`config.mk`:
```
export PLATFORM = asap7
export DESIGN_NAME = ocd_frame_sender_flat
export DESIGN_NICKNAME = d
export VERILOG_FILES = /design/src/rtl/ocd_frame_sender_if.sv /design/src/rtl/ocd_frame_sender.sv /design/src/flat_wrapper.sv
export SDC_FILE = /design/constraint.sdc
export NUM_CORES = 1
export LEC_CHECK = 0
export BUFFER_PORTS_ARGS = -buffer_cell BUFx2_ASAP7_75t_R
export CAP_MARGIN = 20
export CORE_MARGIN = 1
export CORE_UTILIZATION = 65
export CORNER = BC
export CTS_BUF_LIST = BUFx4_ASAP7_75t_R
export DETAILED_ROUTE_END_ITERATION = 7
export PLACE_DENSITY = 0.95
export RECOVER_POWER = 100
export REMOVE_ABC_BUFFERS = 1
export SLEW_MARGIN = 10
export SYNTH_ARGS = -nofsm -noshare
export SYNTH_HDL_FRONTEND = slang
export SYNTH_SLANG_ARGS = --single-unit
```
`constraint.sdc`:
```
# times in ps, capacitances in fF
create_clock -name clk -period 1135 [get_ports clk]
set_clock_uncertainty 15 [all_clocks]
set_input_delay 113.5 -clock clk [delete_from_list [all_inputs] [get_ports clk]]
set_output_delay 113.5 -clock clk [all_outputs]
set_load 2 [all_outputs]
```
`src/rtl/ocd_frame_sender_if.sv`:
```
// ocd_frame_sender_if: command handshake between a host and the OCD frame sender
interface ocd_frame_sender_if;
  logic        cmd_valid;
  logic        cmd_ready;
  logic [7:0]  cmd_type;
  logic [31:0] cmd_addr;
  logic [31:0] cmd_data;
  modport master (output cmd_valid, cmd_type, cmd_addr, cmd_data, input cmd_ready);
  modport slave (input cmd_valid, cmd_type, cmd_addr, cmd_data, output cmd_ready);
endinterface

```
`src/rtl/ocd_frame_sender.sv`:
```
// ocd_frame_sender: serialises a 12-byte OCD command frame as 8N1 UART with a trailing idle gap
module ocd_frame_sender #(
  parameter int BAUD_PERIOD = 16,
  parameter int GAP_BITS = 2
) (
  input  logic clk,
  input  logic reset_n,
  ocd_frame_sender_if.slave cmd,
  output logic TXD,
  output logic busy,
  output logic frame_done
);
  typedef enum logic [2:0] {IDLE, START, DATA, STOP, GAP} state_t;
  state_t state, state_d;
  logic [15:0] baud_cnt, baud_d;
  logic [2:0] bit_idx, bit_d;
  logic [3:0] byte_idx, byte_d;
  logic [3:0] gap_cnt, gap_d;
  logic [7:0] frame [12];
  logic [7:0] sum, cur_byte;
  logic bit_end, accept, done_d, txd_d;
  assign bit_end = baud_cnt == 16'(BAUD_PERIOD - 1);
  assign accept = state == IDLE && cmd.cmd_valid;
  assign sum = cmd.cmd_type + cmd.cmd_addr[31:24] + cmd.cmd_addr[23:16] + cmd.cmd_addr[15:8]
             + cmd.cmd_addr[7:0] + cmd.cmd_data[31:24] + cmd.cmd_data[23:16]
             + cmd.cmd_data[15:8] + cmd.cmd_data[7:0];
  assign cur_byte = frame[byte_d];
  always_ff @(posedge clk or negedge reset_n)
    if (!reset_n) begin
      state <= IDLE;
      baud_cnt <= '0;
      bit_idx <= '0;
      byte_idx <= '0;
      gap_cnt <= '0;
      TXD <= 1'b1;
      frame_done <= 1'b0;
      for (int i = 0; i < 12; i++) frame[i] <= '0;
    end else begin
      state <= state_d;
      baud_cnt <= baud_d;
      bit_idx <= bit_d;
      byte_idx <= byte_d;
      gap_cnt <= gap_d;
      TXD <= txd_d;
      frame_done <= done_d;
      if (accept)
        frame <= '{8'h5A, 8'hA5, cmd.cmd_type, cmd.cmd_addr[31:24], cmd.cmd_addr[23:16],
                   cmd.cmd_addr[15:8], cmd.cmd_addr[7:0], cmd.cmd_data[31:24],
                   cmd.cmd_data[23:16], cmd.cmd_data[15:8], cmd.cmd_data[7:0], 8'h00 - sum};
    end
  always_comb begin
    state_d = state;
    baud_d = bit_end ? '0 : baud_cnt + 16'd1;
    bit_d = bit_idx;
    byte_d = byte_idx;
    gap_d = gap_cnt;
    done_d = 1'b0;
    case (state)
      IDLE: begin
        baud_d = '0;
        if (cmd.cmd_valid) begin
          state_d = START;
          bit_d = '0;
          byte_d = '0;
          gap_d = '0;
        end
      end
      START: if (bit_end) begin
        state_d = DATA;
        bit_d = '0;
      end
      DATA: if (bit_end) begin
        bit_d = bit_idx + 3'd1;
        if (bit_idx == 3'd7) state_d = STOP;
      end
      STOP: if (bit_end) begin
        if (byte_idx != 4'd11) begin
          state_d = START;
          byte_d = byte_idx + 4'd1;
        end else begin
          state_d = GAP_BITS == 0 ? IDLE : GAP;
          done_d = GAP_BITS == 0;
          byte_d = '0;
          gap_d = '0;
        end
      end
      GAP: if (bit_end) begin
        gap_d = gap_cnt + 4'd1;
        if (gap_cnt == 4'(GAP_BITS - 1)) begin
          state_d = IDLE;
          done_d = 1'b1;
          gap_d = '0;
        end
      end
      default: state_d = IDLE;
    endcase
  end
  // TXD is registered, so it is computed from the state being entered
  always_comb begin
    txd_d = state_d == START ? 1'b0 : state_d == DATA ? cur_byte[bit_d] : 1'b1;
    busy = state != IDLE;
    cmd.cmd_ready = state == IDLE;
  end
endmodule

```
`src/flat_wrapper.sv`:
```
// flat-port wrapper written by rule: the top's interface ports become plain ports
module ocd_frame_sender_flat 
#(
  parameter int BAUD_PERIOD = 16,
  parameter int GAP_BITS = 2
)
  (clk, reset_n, TXD, busy, frame_done, cmd_cmd_valid, cmd_cmd_type, cmd_cmd_addr, cmd_cmd_data, cmd_cmd_ready);
  ocd_frame_sender_if cmd_i ();
  input  logic clk;
  input  logic reset_n;
  output logic TXD;
  output logic busy;
  output logic frame_done;
  input wire logic [$bits(cmd_i.cmd_valid)-1:0] cmd_cmd_valid;
  input wire logic [$bits(cmd_i.cmd_type)-1:0] cmd_cmd_type;
  input wire logic [$bits(cmd_i.cmd_addr)-1:0] cmd_cmd_addr;
  input wire logic [$bits(cmd_i.cmd_data)-1:0] cmd_cmd_data;
  output wire logic [$bits(cmd_i.cmd_ready)-1:0] cmd_cmd_ready;
  assign cmd_i.cmd_valid = cmd_cmd_valid;
  assign cmd_i.cmd_type = cmd_cmd_type;
  assign cmd_i.cmd_addr = cmd_cmd_addr;
  assign cmd_i.cmd_data = cmd_cmd_data;
  assign cmd_cmd_ready = cmd_i.cmd_ready;
  ocd_frame_sender #(.BAUD_PERIOD(BAUD_PERIOD), .GAP_BITS(GAP_BITS)) u_core (.clk(clk), .reset_n(reset_n), .cmd(cmd_i), .TXD(TXD), .busy(busy), .frame_done(frame_done));
endmodule
```
== Word level (Yosys, flattened, before mapping) ==
Cells that the tools add are included.
Cells by class
  reductions and logical operators: 5
  equality and inequality tests: 14
  magnitude comparators: 2
  bitwise operators: 1
  multiplexer cells: 35
  $add $sub $neg: 13
Operators with widths (number)
  adder 8 bit: 8
  two-way mux 3 bit: 11
  binary-select mux 8 bit (select 4 bit): 1
  two-way mux 16 bit: 2
  two-way mux 4 bit: 8
  adder 16 x 1 -> 16 bit (second input constant): 1
  == test 16 x 4 -> 1 bit (second input constant): 1
  two-way mux 8 bit: 2
  case mux 3 bit (5 select lines): 1
  case mux 4 bit (3 select lines): 1
  == test 3 x 2 -> 1 bit (second input constant): 3
  case mux 3 bit (3 select lines): 1
  adder 4 x 1 -> 4 bit (second input constant): 2
  case mux 4 bit (2 select lines): 1
  subtractor 1 x 8 -> 8 bit (first input constant): 1
  == test 3 x 1 -> 1 bit (second input constant): 2
  == test 3 bit (second input constant): 2
  two-way mux 1 bit: 6
  nonzero test 3 bit: 2
  greater-or-equal comparator 5 bit (second input constant): 1
  inverter 4 -> 5 bit: 1
  AND reduction 5 bit: 1
  == test 4 x 1 -> 1 bit (second input constant): 1
  < comparator 3 x 4 -> 1 bit (second input constant): 1
  7 further kinds: 9
Word-level totals
  word-level logic and storage cells: 88
  bits of input ports: 75
  register bits: 113
  output and inout port bits: 4

== Longest topological paths before layout ==
Gate-level depths: netlist of the first run.
  word-level depth: 12
  gate-level depth with buffers: 17
  mapped depth without buffers: 15

== Worst setup path before layout of the first run ==
Ideal clock, no wire load.
  path type: input to register
  from: in cmd_cmd_data[27]
  to: reg u_core.frame[6] (netlist name)
  data arrival time: 499.2 ps
  setup time: 14.7 ps
  path buffers: 0
  data required time: 1105.3 ps
  setup slack: 606.1 ps
  cell stages on the path: 15
  cell sequence: FAx1 > FAx1 > INVx1 > FAx1 > INVx1 > FAx1 > FAx1 > INVx1 > OR4x1 > MAJx2 > AO21x1 > AO21x1 > AO221x1 > XOR2x2 > OA21x2
Between the ends
  word-level cells in the longest chain between the ends: 5
RTL lines
  from (decl): RTL line flat_wrapper.sv:17  | input wire logic [$bits(cmd_i.cmd_data)-1:0] cmd_cmd_data;
  adder 8 bit (2 in series): RTL line ocd_frame_sender.sv:25  | + cmd.cmd_addr[7:0] + cmd.cmd_data[31:24] + cmd.cmd_data[23:16]
  adder 8 bit (2 in series): RTL line ocd_frame_sender.sv:26  | + cmd.cmd_data[15:8] + cmd.cmd_data[7:0];
  subtractor 1 x 8 -> 8 bit: RTL line ocd_frame_sender.sv:49  | cmd.cmd_data[23:16], cmd.cmd_data[15:8], cmd.cmd_data[7:0], 8'h00 - sum};
  to (signal assigned): RTL line ocd_frame_sender.sv:47  | frame <= '{8'h5A, 8'hA5, cmd.cmd_type, cmd.cmd_addr[31:24], cmd.cmd_addr[23:16],
  to (decl): RTL line ocd_frame_sender.sv:19  | logic [7:0] frame [12];
Every way passes these cells.
A chain may end at the register's enable or synchronous reset.

== Worst setup path after layout of the first run ==
  from: reg u_core.state[2]
  to: reg u_core.TXD
Between the ends
  word-level cells in the longest chain between the ends: 10
  elaborated cells on any way between the ends: 25
  classes of those cells: eq/ne: 6; mux: 17; bitwise: 1; reduce/logical: 1
RTL lines
  from (decl): RTL line ocd_frame_sender.sv:14  | state_t state, state_d;
  from (signal assigned): RTL line ocd_frame_sender.sv:39  | state <= state_d;
  == test 3 x 2 -> 1 bit / zero test 3 bit (equally long branches): RTL line ocd_frame_sender.sv:58  | case (state)
  case mux 4 bit (2 select lines): RTL line ocd_frame_sender.sv:58
  inverter 4 -> 5 bit (implied by the code): RTL line ocd_frame_sender.sv:27  | assign cur_byte = frame[byte_d];
  binary-select mux 8 bit (select 4 bit): RTL line ocd_frame_sender.sv:27
  two-way mux 8 bit (implied by the code) (2 in series): RTL line ocd_frame_sender.sv:27
  binary-select mux 1 bit (select 3 bit): RTL line ocd_frame_sender.sv:100  | txd_d = state_d == START ? 1'b0 : state_d == DATA ? cur_byte[bit_d] : 1'b1;
  two-way mux 1 bit (implied by the code): RTL line ocd_frame_sender.sv:100
  two-way mux 1 bit: RTL line ocd_frame_sender.sv:100
  two-way mux 1 bit *: RTL line ocd_frame_sender.sv:100
  via u_core.txd_d: RTL line ocd_frame_sender.sv:21  | logic bit_end, accept, done_d, txd_d;
  to (signal assigned): RTL line ocd_frame_sender.sv:44  | TXD <= txd_d;
  to (decl): RTL line ocd_frame_sender.sv:9  | output logic TXD,
The timed path passes the listed nets; every way through them passes the cells marked *. The select of a mux whose other input is x is not followed.

==> results of run 1 <==
worst max-delay path, stage by stage, from the launching register on:
cell and delay, ps:
DFFASRHQNx1 70, INVx1 30, OR2x2 38, INVx1 41, AO21x1 41, OA21x2 59
INVx1 154, AO211x2 62, AND4x1 24, AO32x1 20, OA211x2 19, OA22x2 16
cells in the final DEF (no fill, tap or decap), drive strengths merged, types with 3 or more instances in the layout:
master	netlist	final
DFFASRHQN	113	113
TIEHI	1	113
AO21	106	106
INV	93	102
BUF	37	102
NOR2	58	58
NAND2	53	53
FA	43	43
AND2	37	37
XNOR2	29	29
OA211	25	25
AOI21	25	25
AND3	24	24
OR3	22	22
OA21	17	17
AND4	12	12
AO221	12	12
OR2	8	8
OR4	8	8
OAI21	7	7
XOR2	7	7
OR5	5	5
AO211	5	5
NOR3	3	3
OA31	3	3
AO31	3	3
state kept, by name, summed over array words and instances (netlist names):
| register | flops |
|---|---|
| u_core.frame_done | 1 |
| u_core.frame | 81 |
| u_core.state | 3 |
| u_core.byte_idx | 4 |
| u_core.gap_cnt | 4 |
| u_core.baud_cnt | 16 |
| u_core.TXD | 1 |
| u_core.bit_idx | 3 |
logic make-up (layout without fill, tap and decap cells):
kind of cell	Yosys count	count (layout)	share of synthesized area [%]
XOR/XNOR	36	36	5.255
flip-flops	113	113	38.99
AO/OA/AOI/OAI	211	211	21.00
buffers and inverters	130	204	7.087
other	1	113	0.03981
AND/OR/NAND/NOR	232	232	19.40
adder cells (fa/ha/maj)	45	45	8.228
power by group:
group | total, mW | leakage, nW | internal [mW] | switching, mW
Clock | 0.102 | 1.94 | 0.0466 | 0.0554
Sequential | 0.107 | 13.1 | 0.107 | 0
Combinational | 0.233 | 57.1 | 0.129 | 0.104
routing by layer:
layer	vias to the layer above	share of wire (%)	global-route usage, %
M1	2730	-	-
M2	4270	30	26.74
M3	699	52	25.14
M4	102	14	3.897
M5	2	4.0	4.126
M6	0	0.046	0
M7	-	0	0
final cells by class:
class,instances,area share [%]
multi-input cells,524,48.35
flip-flops and latches,113,34.99
repair buffers,81,4.823
tie cells,113,4.037
inverters,93,3.346
well taps,94,2.239
clock buffers,21,1.751
clock inverters,9,0.4645
path summary, 6_finish.rpt:
| check | slack, ps | cells after the start | from | to |
|---|---|---|---|---|
| worst max-delay path | 495 | 11 | u_core.state[2] | u_core.TXD |
| worst min-delay path | 25 | 1 | u_core.frame[89] | u_core.frame[89] |
| worst max register to register | 495 | 11 | u_core.state[2] | u_core.TXD |
| worst min register to register | 25 | 1 | u_core.frame[89] | u_core.frame[89] |
| max in group asynchronous | 860 | 2 | reset_n | u_core.TXD |
| min in group asynchronous | 74 | 1 | reset_n | u_core.frame[25] |
==> flow_summary.ini, run 1 <==
[clocking]
cts_num_sinks = 113
cts_buffers = 17
insertion_delay_ps = 55
cts_setup_buffers = 0
hold_buffers = 0
ctsResizeCount = 0
cts_tree = done
root_buffer = BUFx4
htreeDepth = 4
clk_path_buf_depth = 2
clk_pin_slew_ps = 16

[grt]
track_usage_pct = 12.20
grt_max_degree = 121
grt_pass1_vias = 7346
grt_overflow_total = 0
grt_first_pass_wirelength_um = 3524

[floorplanning]
dieArea_sq_um = 225.0
pin_count = 79
die_h_um = 15
rows = 47
die-width_um = 15
start_util_pct = 66.80
core_sq_um = 164.5

[placed_design]
place_hpwl_um = 1632
dp_slack_ps = 562.3
placed_area_sq_um = 119.8
dp.cells = 1017
place_congestion = 0.5922
io_buffers = 78

[flow_run]
cap_viol_max_count = 1

[routing]
viasPerCell = 7.446
wl_m2_um = 650
ant_nets = 0
drc = 0
dr.pass1.iters = 4
m3_length_um = 1138
wl_m4_um = 316
wl_per_cell_um = 2.094
wirelength_um = 2194
via_count = 7803
first_iter_violations = 226

[timing]
fin_crit_ps = 639.9
slew-limit-headroom_pct = -3.300
fin_tns_setup_ps = 0
finalCritPeriodShare_pct = 56.38
setup_viol = 0
layout_setup_ws_ps = 495.1
rsz0062_at_grt = false
finalHoldWorstSlack_ps = 25.08
worstMarginPinSlew_ps = 330.6
drv_slew = 51
max_freq_mhz = 1563
hold_viol_final = 0

[finish]
nets = 1061
layout.cells.non_filler = 1048
fin_area_sq_um = 122.4
drive_gt1_share_pct = 27.36
fin_util_pct = 74.44
diodes = 0
area_growth_pct = 11.44
multi_input_area_sq_um = 59.19
nFillCells = 754
seq_area_sq_um = 42.84

[logic_synthesis]
synth_cells = 768
synth_top_area_share_pct = 38.99
yosys_warnings = 1
synth-seq-area-share_pct = 38.99
yosys.cell_count.top_type = DFFASRHQNx1
yosys.cell_types.count = 45
syn_area_per_cell_sq_um = 0.1430
async_flop_share_pct = 100.0
ys.flop_type = DFFASRHQNx1
yosys.area.top_type = DFFASRHQNx1
synth_common_cells = 113 x DFFASRHQNx1, 106 x AO21x1, 87 x INVx1
syn_area_sq_um = 109.9
ys_top_cells_by_area = DFFASRHQNx1 39%, AO21x1 8.4%, FAx1 8.0%, NOR2x1 4.5%, XNOR2x2 4.2%
ys_ff_latch = 113

[critical_path]
crit_fanout = 50
critPathKind = register to register
critPathLaunchType = register
arrival_ps = 665
cp.required_ps = 1160
critPathCaptureType = register

[pwr]
power_density_nw_per_um2 = 3611
irDropWorstVdd_mv = 2.522
finalPower_mw = 0.4420
leakagePower_nw = 72.16

[status]
status = finished with violations
violations = capacitance limit, slew limit

[hold_path]
hp-class = register to register
(Power assumes the default switching activity.)
==> run 2: changes to the inputs <==
CORE_UTILIZATION = 62   (was 65)
PLACE_DENSITY = 0.94   (was 0.95)
clock period = 640 ps   (was 1135 ps; I/O delays follow)
==> flow_summary.ini, run 2 (synthesis gave the netlist of run 1 again) <==
[grt]
grt_max_degree = 72
track_usage_pct = 11.36
grt_first_pass_wirelength_um = 3372
grt_pass1_vias = 7200
grt_overflow_total = 0

[routing]
viasPerCell = 7.363
dr.pass1.iters = 4
first_iter_violations = 285
ant_nets = 0
wl_per_cell_um = 2.016
via_count = 7746
wirelength_um = 2121
drc = 0

[hold_path]
hp-class = input port to register

[timing]
hold_viol_final = 0
drv_slew = 0
slew-limit-headroom_pct = 8.636
finalHoldWorstSlack_ps = 7.530
fin_tns_setup_ps = 0
fin_crit_ps = 532.5
worstMarginPinSlew_ps = 292.4
rsz0062_at_grt = false
setup_viol = 0
finalCritPeriodShare_pct = 83.21
max_freq_mhz = 1878

[finish]
drive_gt1_share_pct = 27.57
nets = 1061
layout.cells.non_filler = 1052
largest_register_ffs = 81
diodes = 0
area_growth_pct = 11.51
layout_common_cells = 113 x DFFASRHQNx1, 113 x TIEHIx1, 106 x AO21x1
regMostFlops = u_core.frame
reg.largest.list = u_core.frame (81), u_core.baud_cnt (16)

[critical_path]
slowest_delay_ps = 70
critPathKind = register to register
critPathCaptureType = register
crit_path_cell_trace = INVx1, OR2x2, INVx1, AO21x1, OA21x2, INVx4, AO21x1, AO221x1, OA211x2, AO221x1, OA211x2, OA22x2
crit_fanout = 50
critPathLaunchType = register
slowest_stage = DFFASRHQNx1
cp.required_ps = 674
arrival_ps = 567

[placed_design]
dp.cells = 1022
place_hpwl_um = 1595
place_congestion = 0.6093
io_buffers = 78

[floorplanning]
dieArea_sq_um = 234.4
core_sq_um = 175.7
rows = 49
die-width_um = 15.31
pin_count = 79
start_util_pct = 62.51
die_h_um = 15.31

[clocking]
htreeDepth = 4
hold_buffers = 0
root_buffer = BUFx4
ctsResizeCount = 0
cts_setup_buffers = 0
insertion_delay_ps = 54
clk_pin_slew_ps = 16
cts_num_sinks = 113
clk_path_buf_depth = 2
cts_buffers = 17
cts_tree = done

[pwr]
irDropWorstVdd_mv = 3.136
leakagePower_nw = 72.17
finalPower_mw = 0.7790
power_density_nw_per_um2 = 6360

[status]
status = complete, no violations

[flow_run]
cap_viol_max_count = 0
==> run 2: cell count changes in the layout (fill, tap and decap cells not counted), sizes merged <==
| cell | before | now |
|---|---|---|
| BUF | 102 | 98 |
| INV | 102 | 106 |
==> run 2: final timing paths <==
kind / cells past startpoint / slack [ps] / startpoint / endpoint
setup / recovery: 12 / 107 / u_core.state[2] / u_core.TXD
hold / removal: 2 / 8 / cmd_cmd_data[14] / u_core.frame[22]
setup reg to reg: 12 / 107 / u_core.state[2] / u_core.TXD
hold reg to reg: 1 / 24 / u_core.frame[89] / u_core.frame[89]
max in group asynchronous: 2 / 428 / reset_n / u_core.frame[66]
min in group asynchronous: 1 / 39 / reset_n / u_core.frame[24]
==> run 2: where the power goes <==
part | switching [mW] | total, mW | leakage, nW | internal, mW
logic | 0.183 | 0.412 | 57.1 | 0.229
registers | 0 | 0.189 | 13.1 | 0.189
clock network | 0.106 | 0.178 | 1.90 | 0.0721
==> run 2: per-layer routing <==
| layer | up-vias | GRT usage [%] | wire, um |
|---|---|---|---|
| M7 | - | 0 | 0 |
| M6 | 0 | 0 | 0 |
| M1 | 2731 | - | - |
| M3 | 641 | 23.65 | 1094 |
| M5 | 0 | 3.808 | 92 |
| M4 | 87 | 3.097 | 303 |
| M2 | 4287 | 25.23 | 631 |
==> run 2: layout make-up <==
type                       count  area (sq um)
inverter                      93         4.170
clock inverter                13        0.9185
tap                           98         2.858
tie                          113         4.943
clock buffer                  17         1.735
timing repair buffer          81         5.905
multi-input combinational    524         59.14
sequential                   113         42.84
fill                         815         53.25
==> run 2: metrics by stage <==
stage | cell area [sq um] | util [%] | setup WS, ps
after floorplan | 111.2 | - | 133.2
after global placement | 120.1 | 68.31 | 124.1
after detailed placement | 120.1 | 68.31 | 116.0
after CTS | 122.7 | 69.82 | 150.1
after global routing | 122.5 | 69.70 | 100.4
final | 122.5 | 69.70 | 107.5
==> run 2: worst max-delay path, delay by kind of cell (launching register included) <==
family	cells	cell delay, ps
AO/OA/AOI/OAI	8	248
buffers and inverters	3	120
flip-flops	1	70
AND/OR/NAND/NOR	1	37
